File: config.mk
export PLATFORM = ihp-sg13g2
export DESIGN_NAME = serial_word_collector
export DESIGN_NICKNAME = d
export VERILOG_FILES = /design/src/rtl/serial_word_collector.sv
export SDC_FILE = /design/constraint.sdc
export NUM_CORES = 1
export LEC_CHECK = 0
export BUFFER_PORTS_ARGS = -buffer_cell sg13g2_buf_4
export CAP_MARGIN = 30
export CORE_UTILIZATION = 35
export CTS_CLUSTER_DIAMETER = 80
export DETAILED_ROUTE_END_ITERATION = 6
export MAX_ROUTING_LAYER = Metal4
export PLACE_DENSITY = 0.64
export SLEW_MARGIN = 10
export SYNTH_ARGS = -nofsm -noshare
export SYNTH_HDL_FRONTEND = slang
export SYNTH_SLANG_ARGS = --single-unit
File: constraint.sdc
create_clock -name t_clk -period 2.63 [get_ports t_clk]
set_clock_uncertainty 0.15 [all_clocks]
set_input_delay 0.1315 -clock t_clk [delete_from_list [all_inputs] [get_ports t_clk]]
set_output_delay 0.1315 -clock t_clk [all_outputs]
set_load 0.03 [all_outputs]
File: src/rtl/serial_word_collector.sv
// Reassembles LSB-first serial words (one bit per clock, s marks bit 0) into a valid/ready holding register.
// Optional SERIAL_COLLECT_MAG_EN adds o_mag = |o_word| (two's complement magnitude, unsigned).
module serial_word_collector #(
  parameter int WIDTH = 12
) (
  input  logic             t_clk,
  input  logic             r,
  input  logic             i,
  input  logic             s,
  output logic [WIDTH-1:0] o_word,
  output logic             o_valid,
  input  logic             o_ready,
  output logic             o_abt,
`ifdef SERIAL_COLLECT_MAG_EN
  output logic [WIDTH-1:0] o_mag,
`endif
  output logic             o_ovf
);

  localparam int CW = (WIDTH > 1) ? $clog2(WIDTH) : 1;

  typedef enum logic [0:0] {
    IDLE  = 1'b0,
    SHIFT = 1'b1
  } state_t;

  state_t           state_r;
  logic [CW-1:0]    cnt_r;
  logic [WIDTH-1:0] shift_r;
  logic [WIDTH-1:0] word_s;
  logic             last_s;

`ifdef SERIAL_COLLECT_MAG_EN
  function automatic logic [WIDTH-1:0] mag_f(input logic [WIDTH-1:0] w);
    logic [WIDTH-1:0] m;
    if (w[WIDTH-1]) begin
      m = ~w + {{(WIDTH-1){1'b0}}, 1'b1};
    end else begin
      m = w;
    end
    return m;
  endfunction
`endif

  // Current shift contents with the incoming bit merged at the counter position.
  always_comb begin
    word_s        = shift_r;
    word_s[cnt_r] = i;
    last_s        = (cnt_r == CW'(WIDTH - 1));
  end

  // Word assembly state machine, holding register and status flags.
  always_ff @(posedge t_clk) begin
    if (r) begin
      state_r <= IDLE;
      cnt_r   <= {CW{1'b0}};
      shift_r <= {WIDTH{1'b0}};
      o_word  <= {WIDTH{1'b0}};
      o_valid <= 1'b0;
      o_abt   <= 1'b0;
      o_ovf   <= 1'b0;
`ifdef SERIAL_COLLECT_MAG_EN
      o_mag   <= {WIDTH{1'b0}};
`endif
    end else begin
      o_abt <= 1'b0;
      if (o_valid && o_ready) begin
        o_valid <= 1'b0;
      end else begin
        o_valid <= o_valid;
      end
      case (state_r)
        IDLE: begin
          if (s) begin
            shift_r <= {{(WIDTH-1){1'b0}}, i};
            cnt_r   <= CW'(1);
            state_r <= SHIFT;
          end else begin
            state_r <= IDLE;
          end
        end
        SHIFT: begin
          if (s) begin
            // A new start strobe abandons the partial word in progress.
            shift_r <= {{(WIDTH-1){1'b0}}, i};
            cnt_r   <= CW'(1);
            o_abt   <= 1'b1;
          end else if (last_s) begin
            shift_r <= word_s;
            cnt_r   <= {CW{1'b0}};
            state_r <= IDLE;
            if (!o_valid || o_ready) begin
              o_word  <= word_s;
              o_valid <= 1'b1;
`ifdef SERIAL_COLLECT_MAG_EN
              o_mag   <= mag_f(word_s);
`endif
            end else begin
              o_ovf <= 1'b1;
            end
          end else begin
            shift_r <= word_s;
            cnt_r   <= cnt_r + CW'(1);
          end
        end
        default: begin
          state_r <= IDLE;
          cnt_r   <= {CW{1'b0}};
        end
      endcase
    end
  end

endmodule

* Word-level counts from Yosys, hierarchy flattened
Cells that the tools add are included.
Storage, ports and cells: bits in read-only memories 0, word-level logic and storage cells 41, memory bits (writable) 0, memories 0, input bits 5, register bits after elaboration 32, bits in latches 0, output and inout port bits 15
Operators by class: mux-type cells 19, shift-type cells 0, $lt $le $gt $ge 2, divide/modulo/power cells 0, eq/ne operators 2, bitwise logic cells 3, reduce and logical (&&, ||, !) cells 7, add/sub/neg operators 1, $mul 0
Operators by type and width (count):
- two-way mux 12 bit | 2
- one-hot mux 12 bit (2 select lines) | 1
- bitwise mux 12 bit | 1
- two-way mux 4 bit | 3
- two-way mux 1 bit | 9
- one-hot mux 4 bit (2 select lines) | 1
- AND reduction 4 bit | 2
- < comparator 4 x 5 -> 1 bit, second input constant | 1
- adder 4 x 1 -> 4 bit, second input constant | 1
- demux 1 bit (select 4 bit) | 1
- equality test 4 bit, second input constant | 1
- >= comparator 4 x 1 -> 1 bit, second input constant | 1
- inverter 1 bit | 3
- logical AND 1 bit | 2
- inequality test 2 bit, second input constant | 1
- one-hot mux 1 bit (2 select lines) | 1
- OR reduction 2 bit | 1
- zero test 1 bit | 1
- logical OR 1 bit | 1

* Depth between registers and ports, before layout
Gate-level depths: netlist of the first run.
depth in word-level cells 7, mapped depth 6, gate-level depth less buffers 4

* Worst setup path before layout of the first run
No wires, ideal clock.
path type register to register, from register cnt_r[2], to register o_word[0], stages on the path, launching flop included 7, slack 1.371 ns, arrival 0.987 ns, library setup time 0.122 ns, clock period less this slack 1.259 ns, buffers on the path 2, required time 2.358 ns, cell sequence dfrbpq_1 buf_8 nand3b_1 nor4_2 buf_8 o21ai_1 a21oi_2
Between the ends: cells in the longest elaborated chain, start to end 5, elaborated cells on any way between the ends 8, classes of those cells order compare (2); eq/ne (1); mux (3); reduce/logical (2)
RTL lines:
- start, declared | line 28 | logic [CW-1:0] cnt_r;
- start signal, assigned | line 56 | cnt_r <= {CW{1'b0}};
- start signal, assigned | line 90 | cnt_r <= {CW{1'b0}};
- start signal, assigned | line 103 | cnt_r <= cnt_r + CW'(1);
- < comparator 4 x 5 -> 1 bit (not written as such) or >= comparator 4 x 1 -> 1 bit (tied branches) | line 48 | word_s[cnt_r] = i;
- logical AND 1 bit (not written as such) | line 48
- two-way mux 1 bit (not written as such) | line 48
- demux 1 bit (select 4 bit) | line 48
- bitwise mux 12 bit | line 48
- end signal, assigned | line 58 | o_word <= {WIDTH{1'b0}};
- end signal, assigned | line 93 | o_word <= word_s;
- end, declared | line 10 | output logic [WIDTH-1:0] o_word,
Parallel ways exist; a longest one is shown, timed or not. A chain may end at the register's enable or synchronous reset.

* Worst setup path in the final report of the first run
from register state_r, to register o_word[2]
Between the ends: cells in the longest elaborated chain, start to end 1
RTL lines:
- start, declared | line 27 | state_t state_r;
- start signal, assigned | line 55 | state_r <= IDLE;
- start signal, assigned | line 77 | state_r <= SHIFT;
- start signal, assigned | line 79 | state_r <= IDLE;
- AND reduction 4 bit (no line)
No other way between the ends.

==> metrics.md, run 1 <==
| Metric | Value |
|---|---|
| Status | `finished, final reports clean` |
| Critical path fanouts, max | `8` |
| Tapcells | `0` |
| Max-Cap Viols | `0` |
| Clock network power share | `24.7%` |
| Number of global-route vias before repair | `1,399` |
| Synthesis Warnings | `1` |
| Sequential Area | `1570 um2` |
| Post-CTS setup buffer count | `0` |
| Flops & latches, synth | `32` |
| Synth cell count leaders | `32 x dfrbpq_1, 30 x o21ai_1, 24 x a21oi_1, 10 x nand2_1, 9 x nand3_1` |
| Die area | `16,000 um2` |
| Diodes inserted | `0` |
| Relative slew slack | `84.0%` |
| Post-Synthesis Cells | `168` |
| Cell Int Power | `0.809 mW` |
| Data arrival, critical path | `1.48 ns` |
| Crit Path Class | `reg -> reg` |
| Final Routed Wirelength | `4950 um` |
| Avg Inst Size Synth | `17.4 um2` |
| Placed Instances | `220` |
| IO Pins | `20` |
| First-pass GRT wire length | `8190 um` |
| Vias | `1,266` |
| P&R area growth vs syn | `20.2%` |
| Switching power | `0.145 mW` |
| Post-synth top area share | `53.6%` |
| GPL Wtd Cong | `0.545` |
| Design Area, Final | `3520 um2` |
| Clock sink total | `32` |
| Wire per inst | `21.4 um` |
| Clock transition at path regs | `0.04 ns` |
| R2r endpoint | `o_word[2]` |
| GRT Total Usage | `6.72%` |
| H-tree depth | `3` |
| Unrepaired setup endpoints after global routing | `no` |
| DRT iter0 DRCs | `50` |
| Power Dens Cells | `271 nW/um2` |
| Setup TNS after final layout | `0 ns` |
| Fmax | `654 MHz` |
| Primary FF master, synth | `dfrbpq_1` |
| Seq/Total Area, Yosys | `53.6%` |
| Share of layout cells above drive strength 1 | `16.0%` |
| Reg2reg path depth | `5` |
| CTS buffer count | `9` |
| Ranking of synthesized cells by area | `dfrbpq_1 54%, o21ai_1 9.3%, a21oi_1 7.4%, a21oi_2 4.0%, buf_8 3.2%` |
| Combinational share of power | `4.9%` |
| Hold Slack | `0.0275 ns` |
| Crit. End Element | `register` |
| Post-route setup slack | `1.10 ns` |
| Fill cells | `501` |
| Post-DRT Antenna Nets | `0` |
| CTS root buffer | `buf_4` |
| Die H | `126 um` |
| Nets | `238` |
| Area leader, netlist | `dfrbpq_1` |
| Clock Path Buffers | `2` |
| Final hold violations | `0` |
| Dpl ws | `1.09 ns` |
| Most numerous cell in the Yosys netlist | `dfrbpq_1` |
| Period utilisation layout | `58.1%` |
| Pleak | `285 nW` |
| CP required | `2.58 ns` |
| R2r setup slk | `1.10 ns` |
| Critical path launch point type | `register` |
| Drt pass-1 iters | `4` |
| Crit path capture | `o_word[2]` |
| Total Power | `0.954 mW` |
| GRT Residual Overflow | `0` |
| Initial Utilization | `37.1%` |
| I/O Buffers | `19` |
| Critical Path Start | `state_r` |
| Slew @ Worst Pin | `0.402 ns` |
| Sw frac | `15.2%` |
| Peak supply drop | `1.70 mV` |
| DRC | `0` |
| Num rows | `23` |
| Cell Count, Final, Fillers Out | `231` |
| CTS tree | `built` |
| Via density per instance | `5.48` |
| Netlist cell types | `25` |
| Clk Latency, worst-skew pair | `0.22 ns` |
| Max-fanout violation count | `0` |
| HP Class | `in -> reg` |
| Die Width | `126 um` |
| Largest net degree at the start of global routing | `9` |
| Hpwl dp | `3790 um` |
| Final Max Tran Viols | `0` |
| Flop pwr share | `70.4%` |
| Area of the multi-input gates | `1170 um2` |
| Setup violators final | `0` |
| DP Area | `3350 um2` |
| Initial antenna violation count | `0` |
| Post-Syn Area | `2930 um2` |
| Tmin final | `1.53 ns` |
| Core footprint | `7890 um2` |
| Worst r2r src | `state_r` |
| Final core utilization | `44.6%` |
==> cells by family (layout without fill, tap and decap cells) <==
kind of cell / count (synthesis) / count (layout) / share of synthesized area, %
flops: 32 / 32 / 53.6
mux: 1 / 1 / 0.620
buf+inv: 13 / 45 / 6.08
compound gates: 62 / 62 / 20.7
xor+xnor: 2 / 2 / 0.992
other cells: 1 / 32 / 0.248
simple gates: 57 / 57 / 17.8
==> power by group through the flow <==
stage / clock network, mW / logic (mW) / registers, mW
2_1_floorplan: 0 / 0.0348 / 0.677
3_3_place_gp: 0 / 0.0444 / 0.678
3_5_place_dp: 0 / 0.0445 / 0.679
4_1_cts: 0.245 / 0.0466 / 0.671
5_1_grt: 0.272 / 0.0535 / 0.671
6_report: 0.236 / 0.0466 / 0.672
==> state kept, by name (all words and copies together) (netlist names) <==
| signal | flops |
|---|---|
| cnt_r | 4 |
| o_valid | 1 |
| shift_r | 12 |
| o_word | 12 |
| o_ovf | 1 |
| o_abt | 1 |
| state_r | 1 |
==> metal layers <==
layer   GRT usage (%)  vias to the layer above  routed length [um]
Metal3           7.68                       12                2220
Metal5              -                        -                   0
Metal4          0.357                        0                  90
Metal1              -                      708                   -
Metal2           11.8                      546                2640
==> layout by cell type (no fill, tap or decap), types with 2 or more instances in the layout <==
| master | instances |
|---|---|
| nor2_1 | 8 |
| nor2b_1 | 5 |
| dlygate4sd3_1 | 2 |
| o21ai_1 | 30 |
| nand2_1 | 10 |
| buf_1 | 13 |
| and2_1 | 8 |
| and3_1 | 4 |
| nand3_1 | 9 |
| a21oi_1 | 24 |
| buf_4 | 28 |
| tiehi | 32 |
| nand2b_1 | 6 |
| nand4_1 | 2 |
| inv_1 | 2 |
| a21oi_2 | 8 |
| dfrbpq_1 | 32 |
==> cell type report <==
class / instances / share of cell area [%]
repair buffers: 34 / 11.4
flip-flops and latches: 32 / 44.6
inverters: 2 / 0.309
multi-input cells: 122 / 33.4
clock buffers: 9 / 3.71
tie cells: 32 / 6.60
==> worst min path at each step <==
stage                 start  slack, ns  cells past startpoint  endpoint
floorplan                 r       0.03                      1  cnt_r[0]
global placement      o_ovf       0.13                      2     o_ovf
detailed placement    o_ovf       0.13                      2     o_ovf
CTS                 o_ready       0.02                      4   o_valid
global route        o_ready      0.008                      4   o_valid
finish              o_ready       0.03                      4   o_valid
==> worst max-delay path: stages (launching register included) <==
cell	delay, ns
dfrbpq_1	0.25
nand3b_1	0.21
nor4_2	0.36
buf_1	0.26
o21ai_1	0.10
a21oi_2	0.07
==> timing repair <==
item                      4_1_cts  5_1_grt
gates resized for setup         0        0
hold buffers                    2        0
hold endpoints to repair        7        0
Note: power is estimated with default switching activity, not from simulation.
==> inputs of run 2 (changes only) <==
--- a/config.mk
+++ b/config.mk
@@ -5,13 +5,14 @@
 export SDC_FILE = /design/constraint.sdc
 export NUM_CORES = 1
 export LEC_CHECK = 0
+export ABC_AREA = 1
 export BUFFER_PORTS_ARGS = -buffer_cell sg13g2_buf_4
 export CAP_MARGIN = 30
 export CORE_UTILIZATION = 35
 export CTS_CLUSTER_DIAMETER = 80
 export DETAILED_ROUTE_END_ITERATION = 6
 export MAX_ROUTING_LAYER = Metal4
-export PLACE_DENSITY = 0.64
+export PLACE_DENSITY = 0.66
 export SLEW_MARGIN = 10
 export SYNTH_ARGS = -nofsm -noshare
 export SYNTH_HDL_FRONTEND = slang
==> constraint.sdc (replaced) <==
create_clock -name t_clk -period 1.3 [get_ports t_clk]
set_clock_uncertainty 0.15 [all_clocks]
set_input_delay 0.065 -clock t_clk [delete_from_list [all_inputs] [get_ports t_clk]]
set_output_delay 0.065 -clock t_clk [all_outputs]
set_load 0.03 [all_outputs]
==> run 2 against run 1 <==
Effect of this change:
- total power up 100%
- largest power group unchanged
- critical path depth increased by 1
- count of clock-buffer cells in the layout is the same
- highest routed layer unchanged
- register-to-register slack worse by 1.0 ns
- largest cell class unchanged
==> metrics.md, run 2 <==
| Metric | Value |
|---|---|
| GRT Total Usage | `6.54% (-0.18 points)` |
| Status | `finished, final reports clean` |
| Fill cells | `544 (+8.6%)` |
| Crit Path Class | `reg -> reg` |
| Combinational share of power | `4.5% (-0.4 points)` |
| Pleak | `302 nW (+5.9%)` |
| Max-Cap Viols | `0 (unchanged)` |
| Tmin final | `1.23 ns (-0.297 ns)` |
| I/O Buffers | `19 (unchanged)` |
| Top flop regs | `o_word (12), shift_r (12), cnt_r (4)` |
| Diodes inserted | `0 (unchanged)` |
| Number of global-route vias before repair | `1,521 (+8.7%)` |
| Share of layout cells above drive strength 1 | `16.9% (+0.88 points)` |
| Die Width | `129 um (+2.0%)` |
| GRT Residual Overflow | `0 (unchanged)` |
| Relative slew slack | `88.7% (+4.7 points)` |
| Max-fanout violation count | `0 (unchanged)` |
| Cell Int Power | `1.62 mW (+100%)` |
| Wire per inst | `18.2 um (-15%)` |
| Period utilisation layout | `94.8% (+37 points)` |
| Placed Instances | `269 (+22%)` |
| Primary FF master, synth | `dfrbpq_1` |
| H-tree depth | `3 (unchanged)` |
| Commonest non-fill, non-tap cell in the layout | `nand2_1` |
| GPL Wtd Cong | `0.596 (+9.3%)` |
| Critical path launch point type | `register` |
| Tapcells | `0 (unchanged)` |
| Die H | `129 um (+2.0%)` |
| Power Dens Cells | `493 nW/um2 (+82%)` |
| Via density per instance | `5.20 (-5.1%)` |
| DRT iter0 DRCs | `71 (+42%)` |
| Commonest cells after routing, fill and taps aside | `53 x nand2_1, 32 x tiehi, 31 x dfrbpq_1` |
| P&R area growth vs syn | `25.0%` |
| Avg Inst Size Synth | `14.7 um2 (-16%)` |
| Post-route setup slack | `0.0682 ns (-1.03 ns)` |
| Critical path fanouts, max | `5 (-3)` |
| IO Pins | `20 (unchanged)` |
| Post-Syn Area | `3090 um2 (+5.7%)` |
| Crit. End Element | `register` |
| CTS buffer count | `9 (unchanged)` |
| Dpl ws | `0.0509 ns (-1.04 ns)` |
| Data arrival, critical path | `1.18 ns (-0.30 ns)` |
| Initial antenna violation count | `0 (unchanged)` |
| Switching power | `0.286 mW (+97%)` |
| Hpwl dp | `3910 um (+3.2%)` |
| Peak supply drop | `2.76 mV (+62%)` |
| Clock Path Buffers | `2 (unchanged)` |
| Largest net degree at the start of global routing | `9 (unchanged)` |
| Design Area, Final | `3870 um2 (+10%)` |
| First-pass GRT wire length | `8560 um (+4.6%)` |
| Sw frac | `15.0% (-0.23 points)` |
| Post-Synthesis Cells | `211 (+26%)` |
| Synthesis Warnings | `1 (unchanged)` |
| Clk Latency, worst-skew pair | `0.22 ns (about the same)` |
| CTS tree | `built` |
| DRC | `0 (unchanged)` |
| Clock network power share | `24.9% (+0.2 points)` |
| Clock sink total | `32 (unchanged)` |
| CP required | `1.25 ns (-1.33 ns)` |
| Initial Utilization | `36.4% (-0.67 points)` |
| Post-synth top area share | `50.7% (-2.9 points)` |
| Drt pass-1 iters | `4 (unchanged)` |
| Netlist cell types | `22 (-12%)` |
| Final hold violations | `0 (unchanged)` |
| Core footprint | `8490 um2 (+7.7%)` |
| Nets | `291 (+22%)` |
| Cell Count, Final, Fillers Out | `284 (+23%)` |
| CTS root buffer | `buf_4` |
| Ranking of synthesized cells by area | `dfrbpq_1 51%, nand2_1 12%, a21oi_1 7.9%, nand3_1 7.0%, nand2b_2 4.7%` |
| Setup TNS after final layout | `0 ns (unchanged)` |
| Seq/Total Area, Yosys | `50.7% (-2.9 points)` |
| Slew @ Worst Pin | `0.284 ns (-0.117 ns)` |
| Clock transition at path regs | `0.04 ns (about the same)` |
| Vias | `1,477 (+17%)` |
| Unrepaired setup endpoints after global routing | `no` |
| Most numerous cell in the Yosys netlist | `nand2_1` |
| Post-DRT Antenna Nets | `0 (unchanged)` |
| HP Class | `reg -> reg` |
| Total Power | `1.91 mW (+100%)` |
| Setup violators final | `0 (unchanged)` |
| Flop pwr share | `70.5% (about the same)` |
| Area leader, netlist | `dfrbpq_1` |
| Synth cell count leaders | `53 x nand2_1, 32 x dfrbpq_1, 27 x a21oi_1, 24 x nand3_1, 19 x nor2_1` |
| Die area | `16,600 um2 (+4.1%)` |
| Final Routed Wirelength | `5160 um (+4.2%)` |
| Flops & latches, synth | `32 (unchanged)` |
| Final Max Tran Viols | `0 (unchanged)` |
| DP Area | `3640 um2 (+8.4%)` |
| Fmax | `812 MHz (+24%)` |
| Num rows | `24 (+4.3%)` |
-- run 2: worst paths after layout --
check,startpoint,endpoint,slack [ns],cells after the start
setup reg to reg,cnt_r[2],o_valid,0.07,6
hold / removal,shift_r[4],shift_r[4],0.15,2
setup / recovery,cnt_r[2],o_valid,0.07,6
hold reg to reg,shift_r[4],shift_r[4],0.15,2
-- run 2: cell families (layout without fill, tap and decap cells) --
kind of cell    Yosys count  after routing  share of synthesized area, %
compound gates           30             30                          9.03
buf+inv                  21             63                          4.75
flops                    32             32                          50.7
other cells               1             32                         0.235
simple gates            127            127                          35.3
-- run 2: critical path, stage by stage (launching register included) --
cell,delay (ns)
dfrbpq_1,0.22
inv_1,0.06
nand2_1,0.06
nor2_2,0.09
nand2_1,0.09
a21oi_1,0.07
dlygate4sd3_1,0.37
-- run 2: area by class of cell --
cell class	instances	area [um2]	area share, %
Clock buffer	9	131	3.38
Inverter	13	72.6	1.88
Multi-Input combinational cell	157	1370	35.5
Sequential cell	32	1570	40.6
Tie cell	32	232	6.00
Timing Repair Buffer	41	492	12.7
-- run 2: stage by stage --
| stage | hold WS (ns) | util, % |
|---|---|---|
| after floorplan | 0.0139 | - |
| after global placement | 0.0733 | 42.8 |
| after detailed placement | 0.0745 | 42.8 |
| after CTS | 0.153 | 45.3 |
| after global routing | 0.170 | 45.6 |
| final | 0.151 | 45.6 |
-- run 2: repair_timing --
| action | in CTS | in global routing |
|---|---|---|
| endpoints found under the hold margin | 14 | 0 |
| setup buffers | 0 | 1 |
| gates resized for setup | 0 | 3 |
| endpoints found under the setup margin | 0 | 10 |
| hold buffers | 5 | 0 |
-- run 2: power by group through the flow --
| stage | clock network [mW] | logic [mW] | registers (mW) |
|---|---|---|---|
| final | 0.475 | 0.0863 | 1.35 |
| after detailed placement | 0 | 0.0778 | 1.36 |
| after global routing | 0.530 | 0.0969 | 1.34 |
| after floorplan | 0 | 0.0493 | 1.36 |
| after CTS | 0.492 | 0.0857 | 1.35 |
| after global placement | 0 | 0.0784 | 1.36 |
-- run 2: layer usage --
metal	global-route usage, %	wire [um]	up-vias
Metal5	-	0	-
Metal4	0	89	0
Metal3	7.52	2220	17
Metal2	11.8	2850	635
Metal1	-	-	825
==> inputs of run 3 (changes only) <==
--- a/config.mk
+++ b/config.mk
@@ -6,8 +6,10 @@
 export NUM_CORES = 1
 export LEC_CHECK = 0
 export ABC_AREA = 1
-export BUFFER_PORTS_ARGS = -buffer_cell sg13g2_buf_4
+export BUFFER_PORTS_ARGS = -buffer_cell sg13g2_buf_2
 export CAP_MARGIN = 30
+export CORE_ASPECT_RATIO = 1.2
+export CORE_MARGIN = 30
 export CORE_UTILIZATION = 35
 export CTS_CLUSTER_DIAMETER = 80
 export DETAILED_ROUTE_END_ITERATION = 6
==> run 3 against run 2 <==
Effect of this change:
- worst hold slack worse by 0.0026 ns
- largest power group unchanged
- first-iteration DRC count decreased by 37%
- worst setup slack improved by 0.030 ns
- global-route usage down 1.9 points
- sequential power is essentially flat
- sequential share of layout area rose by 1.5 points
- largest cell class unchanged
- maximum frequency is 2.5% higher
- clock power is essentially flat
==> metrics.md, run 3 (synthesis results as in run 2) <==
| Metric | Value |
|---|---|
| CTS buffer count | `9 (unchanged)` |
| Final Max Tran Viols | `0 (unchanged)` |
| Placed Instances | `267 (-0.74%)` |
| Max-fanout violation count | `0 (unchanged)` |
| Number of global-route vias before repair | `1,486 (-2.3%)` |
| CP max stage cell | `dlygate4sd3_1` |
| Post-CTS setup buffer count | `0 (unchanged)` |
| Clock Path Buffers | `2 (unchanged)` |
| Worst path max stage delay | `0.36 ns (about the same)` |
| CTS tree | `built` |
| Pleak | `323 nW (+7.1%)` |
| GRT Total Usage | `4.66% (-1.9 points)` |
| Data arrival, critical path | `1.14 ns (-0.04 ns)` |
| Worst path cell trace | `dlygate4sd3_1 > buf_2 > nor2_2 > buf_1 > buf_1 > nand3_1 > a21oi_1` |
| First-pass GRT wire length | `8670 um (+1.3%)` |
| Power Dens Cells | `511 nW/um2 (+3.7%)` |
| CP required | `1.24 ns (about the same)` |
| Fill cells | `564 (+3.7%)` |
| Vias | `1,486 (+0.61%)` |
| HP Class | `reg -> reg` |
| Post-DRT Antenna Nets | `0 (unchanged)` |
| Final Routed Wirelength | `5460 um (+6.0%)` |
| Worst r2r src | `cnt_r[1]` |
| Die H | `163 um (+26%)` |
| Status | `finished, final reports clean` |
| Critical path launch point type | `input port` |
| DRC | `0 (unchanged)` |
| Critical path fanouts, max | `7 (+2)` |
| Commonest non-fill, non-tap cell in the layout | `nand2_1` |
| Final core utilization | `42.7% (-2.8 points)` |
| Period utilisation layout | `92.5% (-2.3 points)` |
| Crit-path most repeated cell | `buf_1` |
| Crit. End Element | `register` |
| Post-route setup slack | `0.0980 ns (+0.0298 ns)` |
| Clock transition at path regs | `0.04 ns (about the same)` |
| Die area | `23,800 um2 (+43%)` |
| Unrepaired setup endpoints after global routing | `no` |
| H-tree depth | `3 (unchanged)` |
| Relative slew slack | `88.3% (-0.40 points)` |
| Nets | `287 (-1.4%)` |
| Clock sink total | `32 (unchanged)` |
| Core footprint | `8720 um2 (+2.7%)` |
| P&R area growth vs syn | `20.4%` |
| Hold Slack | `0.149 ns (-0.00256 ns)` |
| GRT Residual Overflow | `0 (unchanged)` |
| DRT iter0 DRCs | `45 (-37%)` |
| GPL Wtd Cong | `0.578 (-3.0%)` |
| Reg2reg path depth | `7 (+1)` |
| Initial Utilization | `35.5% (-0.96 points)` |
| Diodes inserted | `0 (unchanged)` |
| Final hold violations | `0 (unchanged)` |
| Via density per instance | `5.31 (+2.0%)` |
| I/O Buffers | `19 (unchanged)` |
| Top flop regs | `o_word (12), shift_r (12), cnt_r (4)` |
| Cell Count, Final, Fillers Out | `280 (-1.4%)` |
| Worst min-delay path startpoint | `o_ovf` |
| Max-Cap Viols | `0 (unchanged)` |
| Tapcells | `0 (unchanged)` |
| Num rows | `27 (+13%)` |
| Setup TNS after final layout | `0 ns (unchanged)` |
| Dpl ws | `0.113 ns (+0.0616 ns)` |
| Crit Path Class | `in -> reg` |
| Commonest cells after routing, fill and taps aside | `53 x nand2_1, 32 x dfrbpq_1, 32 x tiehi` |
| IO Pins | `20 (unchanged)` |
| CTS root buffer | `buf_4` |
| Hold path cells | `2 (unchanged)` |
| Tmin final | `1.20 ns (-0.0298 ns)` |
| Largest net degree at the start of global routing | `9 (unchanged)` |
| Peak supply drop | `5.35 mV (+93%)` |
| Setup violators final | `0 (unchanged)` |
| Slew @ Worst Pin | `0.294 ns (+0.0101 ns)` |
| Die Width | `146 um (+13%)` |
| Fmax | `832 MHz (+2.5%)` |
| Initial antenna violation count | `0 (unchanged)` |
| Share of layout cells above drive strength 1 | `16.8% (-0.12 points)` |
| Hpwl dp | `4180 um (+6.8%)` |
| Wire per inst | `19.5 um (+7.5%)` |
| Clk Latency, worst-skew pair | `0.22 ns (about the same)` |
| Drt pass-1 iters | `4 (unchanged)` |
| Critical Path Start | `s` |
[run 3: path summary, 6_finish.rpt]
kind / to / slack (ns)
worst max-delay path: shift_r[5] / 0.1
worst min-delay path: o_ovf / 0.15
worst max register to register: o_word[10] / 0.1
worst min register to register: o_ovf / 0.15
[run 3: timing repair]
action | 4_1_cts | 5_1_grt
hold endpoints to repair | 11 | 0
setup endpoints to repair | 0 | 0
hold buffers | 4 | 0
gates resized for setup | 0 | 0
[run 3: critical path: cells and delay by family]
| kind | cells | cell delay, ns |
|---|---|---|
| and+or+nand+nor | 2 | 0.22 |
| AOI/OAI and AO/OA | 1 | 0.09 |
| buffers and inverters | 4 | 0.77 |
[run 3: report_power, final]
part	total (mW)	internal (mW)	switching, mW
sequential	1.35	1.34	0.00499
clock	0.475	0.252	0.223
combinational	0.0836	0.0261	0.0574
total	1.90	1.62	0.285
[run 3: stage by stage]
stage,area [um2],total power [mW]
after floorplan,3320,1.41
after global placement,3530,1.44
after detailed placement,3530,1.44
after CTS,3720,1.92
after global routing,3720,1.97
final,3720,1.90
[run 3: layer usage]
metal,track usage (%),wire [um],up-vias
Metal1,-,-,813
Metal3,4.55,2050,22
Metal2,9.46,3310,651
Metal4,0,107,0
Metal5,-,0,-
[run 3: area by class of cell]
| class | instances | area [um2] | area share [%] |
|---|---|---|---|
| clock buffer | 9 | 131 | 3.51 |
| timing repair buffer | 37 | 350 | 9.40 |
| inverter | 13 | 72.6 | 1.95 |
| sequential | 32 | 1570 | 42.1 |
| multi-input combinational | 157 | 1370 | 36.8 |
| tie | 32 | 232 | 6.23 |
